`src/rtl/serial_subtractor_ctrl.sv`:
```
// serial_subtractor_ctrl: bit-serial a-b, LSB first, full subtractor from two half subtractors
// under a start/busy/done handshake.
module serial_subtractor_ctrl #(
  parameter int WIDTH = 8
) (
  input  logic             clk,
  input  logic             rst,
  input  logic             start,
  input  logic [WIDTH-1:0] a,
  input  logic [WIDTH-1:0] b,
  output logic             busy,
  output logic             done,
  output logic [WIDTH-1:0] diff,
  output logic             borrow_out
);
  localparam int CW = WIDTH > 1 ? $clog2(WIDTH) : 1;
  typedef enum logic [1:0] {IDLE, SHIFT, DONE} state_t;
  state_t r_state, w_next;
  logic [WIDTH-1:0] r_a, r_b, r_res, w_res;
  logic [CW-1:0] r_cnt;
  logic r_brw, w_d1, w_b1, w_d, w_b2, w_brw, w_last;
  assign w_d1   = r_a[0] ^ r_b[0];
  assign w_b1   = ~r_a[0] & r_b[0];
  assign w_d    = w_d1 ^ r_brw;
  assign w_b2   = ~w_d1 & r_brw;
  assign w_brw  = w_b1 | w_b2;
  // shift the new bit in at the top; written this way so WIDTH=1 needs no empty slice
  assign w_res  = WIDTH'({w_d, r_res} >> 1);
  assign w_last = r_cnt == CW'(WIDTH - 1);
  always_comb begin
    w_next = r_state;
    w_next = r_state == IDLE  ? (start ? SHIFT : IDLE) :
             r_state == SHIFT ? (w_last ? DONE : SHIFT) : IDLE;
    busy   = r_state == SHIFT;
    done   = r_state == DONE;
  end
  always_ff @(posedge clk or posedge rst) begin
    if (rst) begin
      r_state    <= IDLE;
      r_a        <= '0;
      r_b        <= '0;
      r_res      <= '0;
      r_brw      <= 1'b0;
      r_cnt      <= '0;
      diff       <= '0;
      borrow_out <= 1'b0;
    end else begin
      r_state <= w_next;
      if (r_state == IDLE && start) begin
        r_a   <= a;
        r_b   <= b;
        r_brw <= 1'b0;
        r_cnt <= '0;
      end else if (r_state == SHIFT) begin
        r_a   <= r_a >> 1;
        r_b   <= r_b >> 1;
        r_brw <= w_brw;
        r_res <= w_res;
        r_cnt <= r_cnt + 1'b1;
        if (w_last) begin
          diff       <= w_res;
          borrow_out <= w_brw;
        end
      end
    end
  end
endmodule

```
`config.mk`:
```
export PLATFORM = ihp-sg13g2
export DESIGN_NAME = serial_subtractor_ctrl
export DESIGN_NICKNAME = d
export VERILOG_FILES = /design/src/rtl/serial_subtractor_ctrl.sv
export SDC_FILE = /design/constraint.sdc
export NUM_CORES = 1
export LEC_CHECK = 0
export BUFFER_PORTS_ARGS = -buffer_cell sg13g2_buf_2
export CAP_MARGIN = 20
export CORE_MARGIN = 22
export CORE_UTILIZATION = 51
export CTS_BUF_LIST = sg13g2_buf_4
export CTS_CLUSTER_DIAMETER = 100
export DETAILED_ROUTE_END_ITERATION = 10
export HOLD_SLACK_MARGIN = 0.1
export PLACE_DENSITY = 0.78
export SYNTH_ARGS = -nofsm -noshare
export SYNTH_HDL_FRONTEND = slang
export SYNTH_SLANG_ARGS = --single-unit
```
`constraint.sdc`:
```
create_clock -name clk -period 1.1 [get_ports clk]
set_input_delay 0.22 -clock clk [delete_from_list [all_inputs] [get_ports clk]]
set_output_delay 0.22 -clock clk [all_outputs]
set_load 0.05 [all_outputs]
```
==> Implementation_results.wiki, run 1 <==
{| class="wikitable"
! Metric !! Value
|-
| Outcome || completed
|-
| Max-cap violations || 0
|-
| Sum of negative setup slack || 0 ps
|-
| Required arrival time at the worst endpoint || 880 ps
|-
| Measured slew at the worst slew-check pin || 243.7 ps
|-
| DRC violations left || 0
|-
| DRT iter0 DRCs || 82
|-
| Share of layout cells above drive strength 1 || 22.93%
|-
| Floorplan row count || 20
|-
| Distinct cell type count after synthesis || 18
|-
| Total leakage power || roughly 160 nW
|-
| Clk Latency, worst-skew pair || 220 ps
|-
| Final Cell Area || 3622 sq um
|-
| Cell type contributing the most total cell area after synthesis || dfrbpq_1
|-
| Number of hold-repair buffers added at the cts stage || 0
|-
| Highest net fanout along the worst path || 6
|-
| Worst voltage drop across the vdd grid || 5.954 mV
|-
| Final-report setup violation count || 0
|-
| Most common cell type on the critical path || buf_4
|-
| Flip-flop cell with the highest count after synthesis || dfrbpq_1
|-
| Depth of the CTS H-tree || 3
|-
| Maximum clock rate || 969.2 MHz
|-
| Kind of start point of the critical path || register
|-
| Commonest non-fill, non-tap cell in the layout || dfrbpq_1
|-
| Area of the core || 5879 sq um
|-
| GR Overflow Total || 0
|-
| Type of the most critical hold path || primary input to register
|-
| Cell area power density || between 1000 and 1500 nW/um^2
|-
| TritonCTS clock tree || built
|-
| Number of nets in the synthesized netlist || 172
|-
| Overall track demand over capacity in global routing || under 10%
|-
| First-pass DRT Iterations || 4
|-
| Power spent charging and discharging nets || about 0.0014 W
|-
| Via count of the first global-routing pass || 1372
|-
| Vias per cell || 6.478
|-
| Master cell of the clock root buffer || buf_4
|-
| CP max-delay cell || dfrbpq_1
|-
| Area after DPL || 3460 sq um
|-
| Clock tree sinks || 38
|-
| Top library cells by usage in the layout, fill and taps aside || 38 x dfrbpq_1, 31 x buf_2, 21 x a22oi_1
|-
| Detail Route Antenna Nets || 0
|-
| Critical Path Max Stage Delay || 190 ps
|-
| Clock edge transition at the registers on the reported setup and hold paths || approximately 40 ps
|-
| I/O pin count || 30
|-
| Number of storage elements in the synthesis netlist || 38
|-
| Count of endpoints failing hold in the final timing report || 0
|-
| Width of the chip || between 100 and 150 um
|-
| Number of antenna violations at the first check in global routing || 0
|-
| Starting density of the core || 52.75%
|-
| HPWL after DPL || between 4000 and 5000 um
|-
| Global-route wire length before repair || 8834 um
|-
| Syn Area/Cell || 20.27 sq um
|-
| Maximum clock path buffer count || 2
|-
| Number of warnings issued by yosys || 1
|-
| Portion of total power attributed to combinational logic || between 20% and 30%
|-
| Gpl congestion || 0.5285
|-
| Antenna Cells || 0
|-
| Area of the die || 14880 sq um
|-
| N_taps || 0
|-
| Hold Slack || between 200 and 250 ps
|-
| Cells after synthesis || 153
|-
| Post-synthesis cell area || 3101 sq um
|-
| Post-Route WL || about 5600 um
|-
| Pin count of the biggest net entering global routing || 9
|-
| Final critical-path required period || 1032 ps
|-
| Post-Route Skew || 6.166 ps
|-
| Data arrival time of the critical path || roughly 810 ps
|-
| RSZ-0062 raised after global routing || false
|-
| Switching portion of total power || 27.11%
|-
| Tcrit/Tclk final || a little over nine tenths
|-
| Worst-case headroom to the max-slew limit || 90.28%
|-
| Number of max-fanout violations in the final report || 0
|-
| # resized after CTS || 2
|-
| Ranking of synthesized cells by area || dfrbpq_1 60%, mux2_1 11%, a22oi_1 7.3%
|-
| Number of buffers created by CTS || 9
|-
| Category of the worst setup path capture point || output port
|-
| Fraction of power consumed by sequential logic || 58.6%
|-
| Worst Setup Path Type || register to output port
|-
| Die Ht || about 120 um
|-
| Cell-by-cell trace of the critical path || nor2b_2 -> buf_4 -> buf_4
|-
| Power share of the clock group || 11.9%
|-
| Final Max Slew Viols || 0
|-
| Design internal power || 0.003693 W
|-
| Post CTS Setup Buffer Count || 0
|-
| Area share of the leading cell type in the synthesized netlist || 60.05%
|-
| Routed vias || between 1000 and 1500
|-
| Utilization of the core after routing || 61.60%
|-
| Seq/Total Area, Yosys || between 60% and 70%
|-
| Input/output buffers || 29
|-
| Number of nets in the layout || approximately 220
|-
| Per-cell routed wire length || approximately 27 um
|-
| Post-synthesis to final-layout area growth || 16.79%
|}
[power by group through the flow]
stage | Combinational, W | Clock (W) | Sequential, W
6_report | 0.00149 | 0.000604 | 0.00297
5_1_grt | 0.00163 | 0.000674 | 0.00302
4_1_cts | 0.00149 | 0.000623 | 0.00298
3_5_place_dp | 0.00147 | 0 | 0.00300
3_3_place_gp | 0.00144 | 0 | 0.00297
2_1_floorplan | 0.000891 | 0 | 0.00317
[sequential cells by signal, summed over array words and instances, names as in the netlist]
| signal | cells |
|---|---|
| r_a | 8 |
| r_res | 7 |
| r_cnt | 3 |
| borrow_out | 1 |
| r_state | 2 |
| r_brw | 1 |
| r_b | 8 |
| diff | 8 |
[worst paths after layout]
path	startpoint	to	slack, ps	cells past startpoint
setup / recovery	r_state[0]	busy	70	3
min in group asynchronous	rst	diff[5]	310	2
setup reg to reg	r_state[0]	diff[5]	80	4
hold / removal	a[7]	r_a[7]	210	3
hold reg to reg	r_b[5]	r_b[5]	290	2
max in group asynchronous	rst	r_cnt[0]	460	4
[cell families (layout without fill, tap and decap cells)]
group,count (synthesis),in the layout,share of synthesized area [%]
compound gates,42,42,13.61
flops,38,38,60.05
simple gates,36,36,9.657
mux,19,19,11.12
buf+inv,16,68,4.624
xor+xnor,2,2,0.9365
[critical path: cells and delay by family (launching register included)]
kind / cells / cell delay (ps)
DFF: 1 / 190
and+or+nand+nor: 1 / 130
buffers and inverters: 2 / 260
[metal layers]
| layer | wire (um) | GRT usage [%] |
|---|---|---|
| Metal5 | 0 | 0 |
| Metal4 | 124 | 0 |
| Metal3 | 2403 | 8.412 |
| Metal2 | 3057 | 15.05 |
[metrics by stage]
| step | setup WS [ps] | instances | total power (W) |
|---|---|---|---|
| after global placement | 122.3 | 194 | 0.004406 |
| after floorplan | 11.27 | 153 | 0.004063 |
| after detailed placement | 91.32 | 194 | 0.004472 |
| final | 68.24 | 205 | 0.005067 |
| after global routing | 1.521 | 205 | 0.005321 |
| after CTS | 10.89 | 205 | 0.005093 |
[synth_stat cells, drive strengths merged, types with 2 or more instances]
cell type / number
a21oi: 2
a22oi: 21
buf: 11
dfrbpq: 38
inv: 5
mux2: 19
nand2: 15
nor2: 6
nor2b: 12
o21ai: 18
xnor2: 2
[cell type report]
class / instances / area [sq um]
clock buffer: 9 / 130.6
clock inverter: 2 / 10.89
fill: 308 / 2257
inverter: 5 / 27.22
multi-input combinational: 99 / 1096
sequential: 38 / 1862
timing repair buffer: 52 / 495.3
Note: power is estimated with default switching activity, not from simulation.
==> run 2, diff against run 1 <==
- PLACE_DENSITY: 0.78 -> 0.83
==> Implementation_results.wiki, run 2 (synthesis gave the netlist of run 1 again) <==
{| class="wikitable"
! Metric !! Value
|-
| TritonCTS clock tree || built
|-
| Post-synthesis to final-layout area growth || 17.38%
|-
| Design internal power || 0.003688 W
|-
| Switching portion of total power || about 27%
|-
| Pin count of the biggest net entering global routing || 9
|-
| Number of antenna violations at the first check in global routing || 0
|-
| Final-report setup violation count || 0
|-
| Global-route wire length before repair || 8654 um
|-
| Portion of total power attributed to combinational logic || between 20% and 30%
|-
| Outcome || completed
|-
| Leading registers by flop count || diff x8, r_a x8, r_b x8
|-
| I/O pin count || 30
|-
| Count of endpoints failing hold in the final timing report || 0
|-
| Fill cells || 288
|-
| Power spent charging and discharging nets || 0.001356 W
|-
| HPWL after DPL || 4204 um
|-
| Per-cell routed wire length || 26.09 um
|-
| Maximum clock rate || 967.6 MHz
|-
| Area of the die || 14880 sq um
|-
| N_taps || 0
|-
| Kind of start point of the critical path || register
|-
| Required arrival time at the worst endpoint || 1200 ps
|-
| Maximum clock path buffer count || 2
|-
| Type of the most critical hold path || primary input to register
|-
| Gpl congestion || between 0.5 and 0.6
|-
| Clock edge transition at the registers on the reported setup and hold paths || 40 ps
|-
| Input/output buffers || 29
|-
| Via count of the first global-routing pass || 1314
|-
| Vias per cell || between 6 and 7
|-
| Number of max-fanout violations in the final report || 0
|-
| Floorplan row count || 20
|-
| Clock tree sinks || 38
|-
| Share of layout cells above drive strength 1 || 24.14%
|-
| Number of hold-repair buffers added at the cts stage || 0
|-
| Max-cap violations || 0
|-
| Post-Route Skew || 3.687 ps
|-
| Antenna Cells || 0
|-
| GR Overflow Total || 0
|-
| Top library cells by usage in the layout, fill and taps aside || 38 x dfrbpq_1, 32 x buf_2, 21 x a22oi_1
|-
| # resized after CTS || 0
|-
| Routed vias || 1249
|-
| Commonest non-fill, non-tap cell in the layout || dfrbpq_1
|-
| Data arrival time of the critical path || 1130 ps
|-
| Number of buffers created by CTS || 9
|-
| Final critical-path required period || 1034 ps
|-
| First-pass DRT Iterations || 4
|-
| Final cell count without fillers || 203
|-
| RSZ-0062 raised after global routing || false
|-
| Fraction of power consumed by sequential logic || between 50% and 60%
|-
| Area of the core || ~5900 sq um
|-
| Worst voltage drop across the vdd grid || 6.955 mV
|-
| Utilization of the core after routing || 61.91%
|-
| Post-Route WL || 5297 um
|-
| Starting density of the core || 52.75%
|-
| Highest net fanout along the worst path || 8
|-
| Cell area power density || around 1400 nW/um^2
|-
| Clk Latency, worst-skew pair || 220 ps
|-
| Depth of the CTS H-tree || 3
|-
| Measured slew at the worst slew-check pin || around 210 ps
|-
| Worst Setup Path Type || register to register
|-
| Tcrit/Tclk final || 93.96%
|-
| Worst-case headroom to the max-slew limit || 91.60%
|-
| DP Cell Count || 192
|-
| Final Max Slew Viols || 0
|-
| DRT iter0 DRCs || 82
|-
| Post CTS Setup Buffer Count || 0
|-
| Detail Route Antenna Nets || 0
|-
| Overall track demand over capacity in global routing || roughly 5.5%
|-
| Power share of the clock group || 11.8%
|-
| Sum of negative setup slack || 0 ps
|-
| Total leakage power || approximately 160 nW
|-
| Width of the chip || roughly 120 um
|-
| DRC violations left || 0
|-
| Die Ht || between 100 and 150 um
|-
| Number of nets in the layout || 222
|-
| Master cell of the clock root buffer || buf_4
|-
| Category of the worst setup path capture point || register
|}
## run 2: path summary, 6_finish.rpt
| check | end | start | slack (ps) | cells past startpoint |
|---|---|---|---|---|
| setup / recovery | r_a[3] | r_state[0] | 70 | 6 |
| hold / removal | r_a[7] | a[7] | 220 | 3 |
| setup reg to reg | r_a[3] | r_state[0] | 70 | 6 |
| hold reg to reg | r_a[2] | r_a[2] | 290 | 2 |
| max in group asynchronous | r_state[0] | rst | 530 | 4 |
| min in group asynchronous | diff[6] | rst | 360 | 2 |
## run 2: power groups by stage
stage	Combinational (W)	Clock (W)	Sequential [W]
floorplan	0.000891	0	0.00317
global placement	0.00142	0	0.00298
detailed placement	0.00146	0	0.00300
CTS	0.00147	0.000613	0.00298
global route	0.00162	0.000664	0.00302
finish	0.00148	0.000593	0.00297
## run 2: area by class of cell
class | count | area [sq um] | area share (%)
Clock buffer | 9 | 130.6 | 3.589
Clock inverter | 2 | 10.89 | 0.2991
Inverter | 5 | 27.22 | 0.7478
Multi-Input combinational cell | 99 | 1100 | 30.21
Sequential cell | 38 | 1862 | 51.15
Timing Repair Buffer | 50 | 509.8 | 14.01
## run 2: stage by stage
stage                     setup slack, ps  power [W]  area, sq um  hold slack (ps)
after detailed placement            54.69   0.004460         3471            277.2
after global routing               0.1817   0.005297         3640            194.3
after CTS                           30.41   0.005058         3612            205.0
final                               66.47   0.005044         3640            215.4
after floorplan                     11.27   0.004063         3101            263.0
after global placement              144.4   0.004397         3471            273.2
## run 2: critical path: stages, from the launching register on
cell,delay [ps]
dfrbpq_1,180
buf_1,160
buf_2,160
buf_1,170
nor2b_1,70
a22oi_1,100
o21ai_1,70
## run 2: metal layers
layer / wire [um] / vias to the layer above / track usage, % / share of wire [%]
Metal4: 146 / 0 / 0.1323 / 2.8
Metal1: - / 673 / - / -
Metal5: 0 / - / 0 / 0
Metal2: 2646 / 550 / 13.40 / 50
Metal3: 2504 / 26 / 8.956 / 47
